--- config.mk ---
export PLATFORM = asap7
export DESIGN_NAME = alu_mc
export DESIGN_NICKNAME = d
export VERILOG_FILES = /design/src/rtl/alu_mc.sv
export SDC_FILE = /design/constraint.sdc
export NUM_CORES = 1
export LEC_CHECK = 0
export BUFFER_PORTS_ARGS = -buffer_cell BUFx4_ASAP7_75t_R
export CORE_MARGIN = 2
export CORE_UTILIZATION = 30
export CORNER = TC
export DETAILED_ROUTE_END_ITERATION = 16
export PLACE_DENSITY = 0.57
export SLEW_MARGIN = 10
export SYNTH_ARGS = -nofsm -noshare
export SYNTH_HDL_FRONTEND = slang
export SYNTH_SLANG_ARGS = --single-unit
export TNS_END_PERCENT = 5
--- constraint.sdc ---
# times in ps, capacitances in fF
create_clock -name clk -period 650 [get_ports clk]
set_input_delay 32.5 -clock clk [delete_from_list [all_inputs] [get_ports clk]]
set_output_delay 32.5 -clock clk [all_outputs]
set_load 1 [all_outputs]
--- src/rtl/alu_mc.sv ---
// Multi-cycle Hack-compatible ALU with shift-add multiply, carry/overflow flags
// and a registered result behind valid/ready handshakes on both sides.
module alu_mc #(
    parameter int WIDTH  = 16,
    parameter bit MUL_EN = 1'b1
) (
    input  logic             clk,
    input  logic             reset,
    input  logic             in_valid,
    output logic             in_ready,
    input  logic [WIDTH-1:0] x,
    input  logic [WIDTH-1:0] y,
    input  logic             zx,
    input  logic             nx,
    input  logic             zy,
    input  logic             ny,
    input  logic             f,
    input  logic             no,
    input  logic             mul,
    output logic             out_valid,
    input  logic             out_ready,
    output logic [WIDTH-1:0] out,
    output logic             zr,
    output logic             ng,
    output logic             cy,
    output logic             ov
);

    localparam int CW = $clog2(WIDTH + 1);

    typedef enum logic [1:0] {S_IDLE, S_CALC, S_DONE} state_t;

    state_t           r_state;
    state_t           w_state_nxt;

    logic [WIDTH-1:0] r_mcand;
    logic [WIDTH-1:0] r_mplier;
    logic [WIDTH-1:0] r_acc;
    logic [CW-1:0]    r_cnt;
    logic             r_no;

    logic [WIDTH-1:0] w_x0;
    logic [WIDTH-1:0] w_y0;
    logic [WIDTH:0]   w_sum;
    logic [WIDTH-1:0] w_r;
    logic [WIDTH-1:0] w_hack_out;
    logic             w_hack_cy;
    logic             w_hack_ov;
    logic [WIDTH-1:0] w_acc_nxt;
    logic [WIDTH-1:0] w_mul_out;
    logic             w_mul;
    logic             w_accept;
    logic             w_last;

    function automatic logic [WIDTH-1:0] f_pre(input logic z, input logic n,
                                               input logic [WIDTH-1:0] v);
        logic [WIDTH-1:0] t;
        t = z ? '0 : v;
        return n ? ~t : t;
    endfunction

    // Operand preprocessing and single-cycle Hack datapath
    assign w_x0       = f_pre(zx, nx, x);
    assign w_y0       = f_pre(zy, ny, y);
    assign w_sum      = {1'b0, w_x0} + {1'b0, w_y0};
    assign w_r        = f ? w_sum[WIDTH-1:0] : (w_x0 & w_y0);
    assign w_hack_out = no ? ~w_r : w_r;
    assign w_hack_cy  = f & w_sum[WIDTH];
    assign w_hack_ov  = f & (w_x0[WIDTH-1] == w_y0[WIDTH-1])
                          & (w_sum[WIDTH-1] != w_x0[WIDTH-1]);

    assign w_mul     = mul & MUL_EN;
    assign w_accept  = in_valid & in_ready;
    assign w_acc_nxt = r_acc + (r_mplier[0] ? r_mcand : '0);
    assign w_mul_out = r_no ? ~w_acc_nxt : w_acc_nxt;
    // Final shift-add step also commits the result, so DONE follows it directly
    assign w_last    = (r_state == S_CALC) && (r_cnt == CW'(1));

    always_ff @(posedge clk) begin
        if (reset) begin
            r_state <= S_IDLE;
        end else begin
            r_state <= w_state_nxt;
        end
    end

    always_comb begin
        w_state_nxt = r_state;
        case (r_state)
            S_IDLE: begin
                if (in_valid) begin
                    w_state_nxt = w_mul ? S_CALC : S_DONE;
                end
            end
            S_CALC: begin
                if (r_cnt == CW'(1)) begin
                    w_state_nxt = S_DONE;
                end
            end
            S_DONE: begin
                if (out_ready) begin
                    if (in_valid) begin
                        w_state_nxt = w_mul ? S_CALC : S_DONE;
                    end else begin
                        w_state_nxt = S_IDLE;
                    end
                end
            end
            default: w_state_nxt = S_IDLE;
        endcase
    end

    always_comb begin
        in_ready  = (r_state == S_IDLE) || ((r_state == S_DONE) && out_ready);
        out_valid = (r_state == S_DONE);
    end

    // Multiplier working registers; state gates their use, so no reset needed
    always_ff @(posedge clk) begin
        if (w_accept && w_mul) begin
            r_mcand  <= w_x0;
            r_mplier <= w_y0;
            r_acc    <= '0;
            r_cnt    <= CW'(WIDTH);
            r_no     <= no;
        end else if (r_state == S_CALC) begin
            r_acc    <= w_acc_nxt;
            r_mcand  <= r_mcand << 1;
            r_mplier <= r_mplier >> 1;
            r_cnt    <= r_cnt - CW'(1);
        end
    end

    always_ff @(posedge clk) begin
        if (reset) begin
            out <= '0;
            zr  <= 1'b0;
            ng  <= 1'b0;
            cy  <= 1'b0;
            ov  <= 1'b0;
        end else if (w_accept && !w_mul) begin
            out <= w_hack_out;
            zr  <= ~|w_hack_out;
            ng  <= w_hack_out[WIDTH-1];
            cy  <= w_hack_cy;
            ov  <= w_hack_ov;
        end else if (w_last) begin
            out <= w_mul_out;
            zr  <= ~|w_mul_out;
            ng  <= w_mul_out[WIDTH-1];
            cy  <= 1'b0;
            ov  <= 1'b0;
        end
    end

endmodule

After elaboration in Yosys (flattened, before gate mapping)
Cells that the tools add are included.
- register bits after elaboration: 76
- input bits: 43
- output and inout bits: 22
- $add $sub $neg: 3
- eq/ne operators: 8
- muxes and demuxes: 27
- bitwise operators: 9
- reductions and logical operators: 14
- operators with widths (kind ; count):
    $mux 16 ; 14
    $not 16->16 ; 4
    $reduce_or 16->1 ; 2
    $add 16x16->17 ; 1
    $add 16x16->16 ; 1
    $and 16x16->16 ; 1
    $mux 2 ; 5
    $mux 1 ; 7
    $pmux 2 s3 ; 1
    $eq 5x1->1 const B ; 1
    $sub 5x1->5 const B ; 1
    $and 1x1->1 ; 4
    $logic_and 1x1->1 ; 4
    $ne 2x1->1 const B ; 2
    $reduce_bool 2->1 ; 2
    $logic_not 1->1 ; 3
    $reduce_and 3->1 ; 1
    $eq 2x1->1 const B ; 1
    $eq 2x2->1 const B ; 1
    $logic_not 2->1 ; 1
    $ne 2x2->1 const B ; 1
    $eq 1x1->1 ; 1
    $logic_or 1x1->1 ; 1
    $ne 1x1->1 ; 1

Depth between registers and ports, before layout
Gate-level depths: netlist of the first run.
- depth in word-level cells: 10
- depth in mapped cells: 15

Worst setup path after synthesis of the first run
No wires, ideal clock.
- kind: input to register
- from: input zy
- to: register zr
- setup time: 19.3 ps
- arrival time: 471.0 ps
- data required time: 630.7 ps
- slack: 159.7 ps
- stages: 15
- cells stage by stage: BUFx6f > BUFx12f > OR3x1 > AO22x2 > INVx1 > FAx1 > AND3x1 > OR4x2 > AO21x2 > AO21x1 > NAND3x1 > AND5x1 > AND5x2 > AND5x1 > AO22x2
- cells in the longest elaborated chain, start to end: 10
- ends and longest elaborated chain (item ; RTL line ; source):
    from (decl) ; 15 ; input logic zy,
    $mux 16 (*) ; 58 ; t = z ? '0 : v;
    $not 16->16 ; 59 ; return n ? ~t : t;
    $mux 16 (*) ; 59 ;
    $add 16x16->17 or $and 16x16->16 (tied branches) ; 65, 66 ;
    $mux 16 (*) ; 66 ; assign w_r = f ? w_sum[WIDTH-1:0] : (w_x0 & w_y0);
    $not 16->16 ; 67 ; assign w_hack_out = no ? ~w_r : w_r;
    $mux 16 (*) ; 67 ;
    $reduce_or 16->1 (*) ; 143 ; zr <= ~|w_hack_out;
    $logic_not 1->1 (*) ; 143 ;
    $mux 1 (*) ; 141 ; end else if (w_accept && !w_mul) begin
    to (signal assigned) ; 143 ;
    to (signal assigned) ; 149 ; zr <= ~|w_mul_out;
    to (decl) ; 23 ; output logic zr,
Mark *: on every way between the ends. The rest lies on a longest branch, timed or not.
A chain may end at the register's enable or synchronous reset.

Final worst setup path of the first run
- from: register r_mplier[0]
- to: register zr
- cells in the longest elaborated chain, start to end: 8
- ends and longest elaborated chain (item ; RTL line ; source):
    from (decl) ; 37 ; logic [WIDTH-1:0] r_mplier;
    from (signal assigned) ; 122 ; r_mplier <= w_y0;
    from (signal assigned) ; 129 ; r_mplier <= r_mplier >> 1;
    $mux 16 (*) ; 74 ; assign w_acc_nxt = r_acc + (r_mplier[0] ? r_mcand : '0);
    $add 16x16->16 (*) ; 74 ;
    $not 16->16 ; 75 ; assign w_mul_out = r_no ? ~w_acc_nxt : w_acc_nxt;
    $mux 16 (*) ; 75 ;
    $reduce_or 16->1 (*) ; 149 ;
    $logic_not 1->1 (*) ; 149 ;
    $mux 1 (*) ; 147 ; end else if (w_last) begin
    $mux 1 (*) ; 141 ;
Mark *: on every way between the ends. The rest lies on a longest branch, timed or not. The select of a mux whose other input is x is not followed.

==> results of run 1 <==
==> metal layers <==
layer  track usage, %  vias up
M4               1.43       58
M1                  -     3128
M2               13.7     4338
M3               11.0      364
M6                  0        0
M5               1.64        0
M7                  0        -
==> worst max-delay path, delay by kind of cell, from the launching register on <==
family,cells,cell delay (ps)
buffers and inverters,1,55
AND/OR/NAND/NOR,6,203
flip-flops,1,88
AO/OA/AOI/OAI,5,144
==> Yosys cell counts, types with 10 or more instances <==
library cell,count
AND2x2,60
AND3x1,30
AND4x1,16
AO21x1,31
AO221x1,10
AO22x1,13
AO32x1,13
AOI21x1,20
BUFx2,55
DFFHQNx1,75
INVx1,69
MAJx2,17
NAND2x1,33
NOR2x1,44
OA211x2,11
OA21x2,25
OA22x2,31
OAI21x1,73
OR2x2,30
OR3x1,57
XNOR2x2,74
==> cell families after synthesis <==
logic type / Yosys count
compound gates: 266
xor+xnor: 81
fa+ha+maj: 18
buf+inv: 137
flops: 75
simple gates: 300
==> registers in the layout, summed over array words and instances (netlist names) <==
register  flops
cy            1
out          16
ov            1
r_acc        16
r_cnt         5
r_mcand      16
r_mplier     16
r_no          1
r_state       2
zr            1
==> power breakdown <==
| part | switching [mW] | internal, mW | leakage (nW) |
|---|---|---|---|
| registers | 0.0539 | 0.192 | 16.9 |
| clock network | 0.0544 | 0.0682 | 3.30 |
| logic | 0.171 | 0.186 | 75.7 |
==> stage by stage <==
stage                     hold WS (ps)  power (mW)  cell area (µm²)  util, %
after floorplan                   45.3       0.567              107        -
after global placement            50.7       0.607              113     32.1
after detailed placement          51.2       0.609              113     32.1
after CTS                         6.75       0.728              115     32.9
after global routing              4.76       0.750              115     32.9
final                             9.36       0.725              115     32.9
==> worst min-delay path by stage <==
stage | depth (start not counted) | end | slack, ps | from
after detailed placement | 1 | r_mplier[6] | 51 | r_mplier[6]
final | 3 | r_no | 9 | mul
after floorplan | 2 | out[4] | 45 | reset
after global routing | 3 | r_no | 5 | mul
after global placement | 1 | r_mplier[13] | 51 | r_mplier[13]
after CTS | 3 | r_no | 7 | mul
==> layout make-up <==
cell class                 count  share of cell area (%)
multi-input combinational    665                    66.7
sequential                    75                    18.9
timing repair buffer          71                    6.16
tap                          138                    3.49
inverter                      69                    2.61
clock buffer                  14                    1.89
clock inverter                 2                   0.189
==> repair_timing <==
action / 4_1_cts / 5_1_grt
endpoints found under the setup margin: 0 / 0
hold buffers: 2 / 0
endpoints found under the hold margin: 6 / 0
==> flow_metrics.tcl, run 1 <==
set metrics [dict create \
    syn-num-nets 921 \
    max_freq_mhz 1970 \
    synth-main-ff-cell "DFFHQNx1" \
    wl_m2_um 1110 \
    place.gp.congestion 0.572 \
    synth.distinct_cells 45 \
    mappedNetlistArea_um2 107 \
    path_clk_slew_ps 28 \
    die_h_um 22.9 \
    synth.avg_cell_area_um2 0.123 \
    p_per_area_nw_per_um2 6290 \
    io_buffers 64 \
    crit_required_ps 703 \
    core_area_um2 351 \
    synth_top_area_share_pct 20.3 \
    p_leak_nw 95.9 \
    root_buffer "BUFx4" \
    numCtsBuffers 9 \
    die_w_um 22.9 \
    viasPerCell 7.63 \
    max-slew-margin-rel_pct 33.1 \
    dp.cells 1016 \
    hpwl_um 2080 \
    final_antenna_net_count 0 \
    timing.critical_path.from_type "flop" \
    nNetsFinal 935 \
    tritoncts "done" \
    path_max_fanout 21 \
    worst_slew_pin_slew_ps 214 \
    cts_resized 0 \
    r2r.worst_path.cells 12 \
    cp-end-kind "flop" \
    wl_per_cell_um 2.48 \
    syn_to_final_growth_pct 7.38 \
    grt_max_degree 35 \
    clock_path_buffers 2 \
    drt-total-wl_um 2570 \
    layout_commonest_cell "DFFHQNx1" \
    rows 69 \
    fin_tns_setup_ps 0 \
    ff_latch_area_um2 21.9 \
    synth_xor_area_share_pct 12.1 \
    dpl_worst_slack_ps 116 \
    top_layer_used "M5" \
    drcViolationCount 0 \
    period_share_pct 77.9 \
    first_pass_iters 4 \
    r2r-end "zr" \
    synth_seq_cells 75 \
    synthTopCellsByArea "DFFHQNx1, XNOR2x2, OAI21x1" \
    synth_comb_area_leader "compound AO/OA/AOI/OAI gates" \
    drt_iter0_drc 132 \
    grt_pass1_wl_um 3880 \
    crit_chain "BUFx3 > OR3x1 > AND2x2 > AND5x1 > OA211x2 > OR5x1 > OA211x2 > NAND2x1 > AND2x2 > AO21x1 > AO31x2 > AO22x2" \
    multi_input_area_um2 77.0 \
    setup_viol 0 \
    arrival_ps 560 \
    dr_total_vias 7888 \
    grt_pass1_vias 6919 \
    async_flop_share_pct 0 \
    finalHoldViolations 0 \
    status "completed" \
    endpoint "zr" \
    fillers 1637 \
    stdcell_count 1034 \
    final_layout_size_suffix_gt1_share_pct 40.6 \
    reg2reg_slack_ps 143 \
    synth-seq-area-share_pct 20.3 \
    mostFrequentLayoutCells "DFFHQNx1, XNOR2x2, OAI21x1, BUFx4, INVx1" \
    drv_cap 0 \
    rsz0062_at_grt "false" \
    crit_type "reg -> reg" \
    clkSinkCount 75 \
    synthCells 877 \
    initial_core_util_pct 30.6 \
    synth_top_cell_by_area "DFFHQNx1" \
    io_pins 65 \
    wl_m4_um 169 \
    slowest_stage "DFFHQNx1" \
    synth_adder_area_share_pct 2.27 \
    maxSlewViolCount 0 \
    die-area_um2 526 \
    antenna_cells 0 \
    ir_drop_mv 1.97 \
    grt_usage_pct 5.73 \
    hold_path.class "in -> reg" \
    overflow 0 \
    reg2reg_from "r_mplier[0]" \
    period_needed_ps 507 \
    cts_setup_buffers 0 \
    cts_max_level 3 \
    clk_latency_ps 66 \
    worst_slack_ps 143 \
    synth_warnings 1 \
    dr_wl_m3_um 1190 \
    synth-simple-area-share_pct 26.0 \
    clock_skew_ps 5.01 \
    cp-startpoint "r_mplier[0]" \
    slowest_delay_ps 88 \
    synth-compound-area-share_pct 31.3 \
]
Note: power is estimated with default switching activity, not from simulation.
==> run 2: changes to the inputs <==
Clock period 650 ps to 500 ps, I/O delays scaled along.
==> flow_metrics.tcl, run 2 (synthesis gave the netlist of run 1 again) <==
set metrics [dict create \
    status "completed" \
    mostFrequentLayoutCells "DFFHQNx1, XNOR2x2, OAI21x1, BUFx4, INVx1" \
    layout_commonest_cell "DFFHQNx1" \
    worst_slew_pin_slew_ps 132 \
    p_per_area_nw_per_um2 7990 \
    maxSlewViolCount 0 \
    hpwl_um 2100 \
    grt_pass1_vias 7091 \
    place.gp.congestion 0.592 \
    path_clk_slew_ps 31 \
    rows 69 \
    tritoncts "done" \
    antenna_cells 0 \
    io_pins 65 \
    drt_iter0_drc 175 \
    first_pass_iters 4 \
    core_area_um2 351 \
    drv_cap 0 \
    cp-end-kind "flop" \
    viasPerCell 7.66 \
    cts_resized 0 \
    final_layout_size_suffix_gt1_share_pct 42.0 \
    holdWs_ps 3.56 \
    io_buffers 64 \
    clkSinkCount 75 \
    nNetsFinal 956 \
    rsz0062_at_grt "false" \
    multi_input_area_um2 77.0 \
    die-area_um2 526 \
    crit_required_ps 558 \
    finalHoldViolations 0 \
    p_leak_nw 98.2 \
    root_buffer "BUFx4" \
    grt_pass1_wl_um 4000 \
    arrival_ps 530 \
    cts_max_level 3 \
    ff_latch_area_um2 21.9 \
    overflow 0 \
    clock_skew_ps 6.83 \
    max-slew-margin-rel_pct 58.8 \
    die_w_um 22.9 \
    path_max_fanout 28 \
    setup_viol 0 \
    period_share_pct 94.3 \
    wl_per_cell_um 2.50 \
    max_freq_mhz 2120 \
    grt_max_degree 48 \
    grt_usage_pct 5.89 \
    crit_type "reg -> reg" \
    fillers 1682 \
    final_antenna_net_count 0 \
    initial_core_util_pct 30.6 \
    die_h_um 22.9 \
    fin_tns_setup_ps 0 \
    clk_latency_ps 70 \
    drcViolationCount 0 \
    clock_path_buffers 2 \
    drt-total-wl_um 2640 \
    ir_drop_mv 2.30 \
    hold_path.class "in -> reg" \
    syn_to_final_growth_pct 9.62 \
    timing.critical_path.from_type "flop" \
    period_needed_ps 471 \
    numCtsBuffers 9 \
    dr_total_vias 8082 \
]
[run 2: cell types whose count changed in the layout (fill, tap and decap cells not counted), sizes merged]
cell     before  now
INV          71   72
CKINVDC       0    3
BUF          85  102
[run 2: area by class of cell]
class | count | share of cell area, %
clock buffers | 10 | 1.15
well taps | 138 | 3.42
repair buffers | 92 | 7.81
flip-flops and latches | 75 | 18.6
inverters | 69 | 2.56
clock inverters | 6 | 1.16
multi-input cells | 665 | 65.3
[run 2: worst paths after layout]
path              cells past startpoint          end  slack [ps]        start
setup reg to reg                     13           zr          29  r_mplier[0]
hold reg to reg                       1  r_mplier[8]          50  r_mplier[8]
setup / recovery                     13           zr          29  r_mplier[0]
hold / removal                        4   r_state[1]           4    out_ready
[run 2: routing by layer]
metal | GRT usage (%) | routed length [µm] | vias to the layer above
M7 | 0 | 0 | -
M6 | 0 | 0 | 0
M5 | 1.32 | 72 | 0
M4 | 1.46 | 158 | 62
M3 | 11.4 | 1230 | 331
M2 | 14.4 | 1180 | 4519
M1 | - | - | 3170
[run 2: what timing repair did]
| item | 4_1_cts | 5_1_grt |
|---|---|---|
| endpoints found under the hold margin | 8 | 0 |
| setup buffers | 0 | 0 |
| hold buffers | 5 | 0 |
[run 2: critical path, stage by stage (launching register included)]
cell and delay (ps):
DFFHQNx1 58, BUFx6f 32, INVx1 39, BUFx3 34, AND3x1 18, AO31x2 28, OA211x2 34, OR5x1 54
OA211x2 41, NAND2x1 22, AND2x2 24, AO21x1 20, AO31x2 24, AO22x2 21
[run 2: per-stage QoR]
step	power (mW)	cells	worst slack, ps	util [%]	instance area, µm²
after floorplan	0.738	877	17.2	-	107
after global placement	0.799	1034	11.4	32.7	115
after detailed placement	0.801	1034	6.27	32.7	115
after CTS	0.942	1055	32.5	33.6	118
after global routing	0.973	1055	12.6	33.6	118
final	0.941	1055	28.6	33.6	118
[run 2: report_power, final]
part	leakage [nW]	switching, mW	internal, mW
clock network	2.75	0.0851	0.0621
logic	78.5	0.230	0.248
registers	16.9	0.0656	0.250
total	98.2	0.381	0.560
==> run 3: changes to the inputs <==
Settings changed: PLACE_DENSITY 0.57 to 0.6.
==> flow_metrics.tcl, run 3 (synthesis gave the netlist of run 1 again) <==
set metrics [dict create \
    status "completed" \
    p_leak_nw 98.5 \
    reg2reg_slack_ps 31 \
    final_antenna_net_count 0 \
    period_needed_ps 469 \
    whs_endpoint "cy" \
    crit_type "reg -> reg" \
    slowest_delay_ps 63 \
    rsz0062_at_grt "false" \
    cts_resized 0 \
    core_area_um2 351 \
    die-area_um2 526 \
    dr_total_vias 8040 \
    path_clk_slew_ps 26 \
    overflow 0 \
    p_per_area_nw_per_um2 8040 \
    hold_buffers 4 \
    grt_max_degree 36 \
    rows 69 \
    tritoncts "done" \
    worst_slack_ps 31.2 \
    slowest_stage "DFFHQNx1" \
    clock_path_buffers 2 \
    cp-end-kind "flop" \
    viasPerCell 7.62 \
    clk_latency_ps 66 \
    drt_iter0_drc 121 \
    hp-start "reset" \
    initial_core_util_pct 30.6 \
    max_freq_mhz 2130 \
    mostFrequentLayoutCells "DFFHQNx1, XNOR2x2, OAI21x1, BUFx4, INVx1" \
    syn_to_final_growth_pct 9.37 \
    setup_viol 0 \
    wl_per_cell_um 2.41 \
    hpwl_um 2080 \
    worst_slew_pin_slew_ps 164 \
    io_pins 65 \
    multi_input_area_um2 77.0 \
    grt_pass1_wl_um 3880 \
    layout_commonest_cell "DFFHQNx1" \
    drcViolationCount 0 \
    place.gp.congestion 0.596 \
    max-slew-margin-rel_pct 48.8 \
    grt_usage_pct 5.72 \
    crit_chain "BUFx6f > OR3x1 > AND2x2 > AND5x1 > OA211x2 > OR5x1 > OA211x2 > NAND2x1 > AND2x2 > AO21x1 > AO31x2 > AO22x2" \
    grt_pass1_vias 6995 \
    fin_tns_setup_ps 0 \
    drt-total-wl_um 2550 \
    cp_top_family "simple AND/OR/NAND/NOR gates" \
    ff_latch_area_um2 21.9 \
    die_w_um 22.9 \
    io_buffers 64 \
    cp_num_buf_inv 1 \
    cts_max_level 3 \
    dpl_worst_slack_ps 5.99 \
    cts_setup_buffers 0 \
    nNetsFinal 956 \
    arrival_ps 523 \
    min_path_cells 3 \
    final_layout_size_suffix_gt1_share_pct 42.0 \
    hold_path.class "in -> reg" \
    finalHoldViolations 0 \
    path_max_fanout 31 \
    period_share_pct 93.8 \
    maxSlewViolCount 0 \
    clkSinkCount 75 \
    r2r-end "zr" \
    crit_required_ps 555 \
    clock_skew_ps 5.31 \
    r2r.worst_path.cells 12 \
    reg2reg_from "r_mplier[0]" \
    drv_cap 0 \
    numCtsBuffers 9 \
    root_buffer "BUFx4" \
    timing.critical_path.from_type "flop" \
    antenna_cells 0 \
    first_pass_iters 4 \
    die_h_um 22.9 \
    fillers 1659 \
    ir_drop_mv 2.51 \
]
## run 3: changes by cell type in the layout (fill, tap and decap cells not counted), sizes merged
cell,before,now
BUF,102,106
CKINVDC,3,1
INV,72,70
## run 3: layer usage
layer / track usage [%] / share of wire [%] / vias to the layer above / wire (µm)
M7: 0 / 0 / - / 0
M6: 0 / 0 / 0 / 0
M5: 1.77 / 4.1 / 0 / 104
M4: 1.37 / 6.8 / 65 / 174
M3: 10.8 / 46 / 389 / 1170
M2: 13.9 / 43 / 4415 / 1090
M1: - / - / 3171 / -
## run 3: worst max-delay path by stage
| stage | end | depth (start not counted) | start | slack [ps] |
|---|---|---|---|---|
| after floorplan | zr | 15 | zy | 17 |
| after global placement | zr | 14 | nx | 12 |
| after detailed placement | zr | 14 | nx | 6 |
| after CTS | zr | 12 | r_mplier[0] | 35 |
| after global routing | zr | 12 | r_mplier[0] | 25 |
| final | zr | 12 | r_mplier[0] | 31 |
## run 3: layout make-up
cell class              instances  share of cell area (%)
flip-flops and latches         75                    18.6
clock inverters                 2                   0.360
repair buffers                 92                    7.74
well taps                     138                    3.42
multi-input cells             665                    65.5
inverters                      69                    2.57
clock buffers                  14                    1.82
## run 3: per-stage QoR
| stage | cell area [µm²] | util [%] | hold WS [ps] | std cells | total power, mW |
|---|---|---|---|---|---|
| 2_1_floorplan | 107 | - | 37.8 | 877 | 0.738 |
| 5_1_grt | 118 | 33.5 | 2.44 | 1055 | 0.978 |
| 3_3_place_gp | 115 | 32.7 | 50.9 | 1035 | 0.795 |
| 4_1_cts | 118 | 33.5 | 0.821 | 1055 | 0.948 |
| 6_report | 118 | 33.5 | 3.92 | 1055 | 0.946 |
| 3_5_place_dp | 115 | 32.7 | 51.4 | 1035 | 0.798 |
## run 3: report_power, final
part	switching [mW]	internal (mW)	total [mW]
clock	0.0682	0.0869	0.155
sequential	0.0650	0.250	0.315
combinational	0.228	0.247	0.476
total	0.361	0.584	0.946
## run 3: tightest hold or removal path, delay by kind of cell
kind	cells	cell delay [ps]
compound gates	1	12
buf+inv	2	46
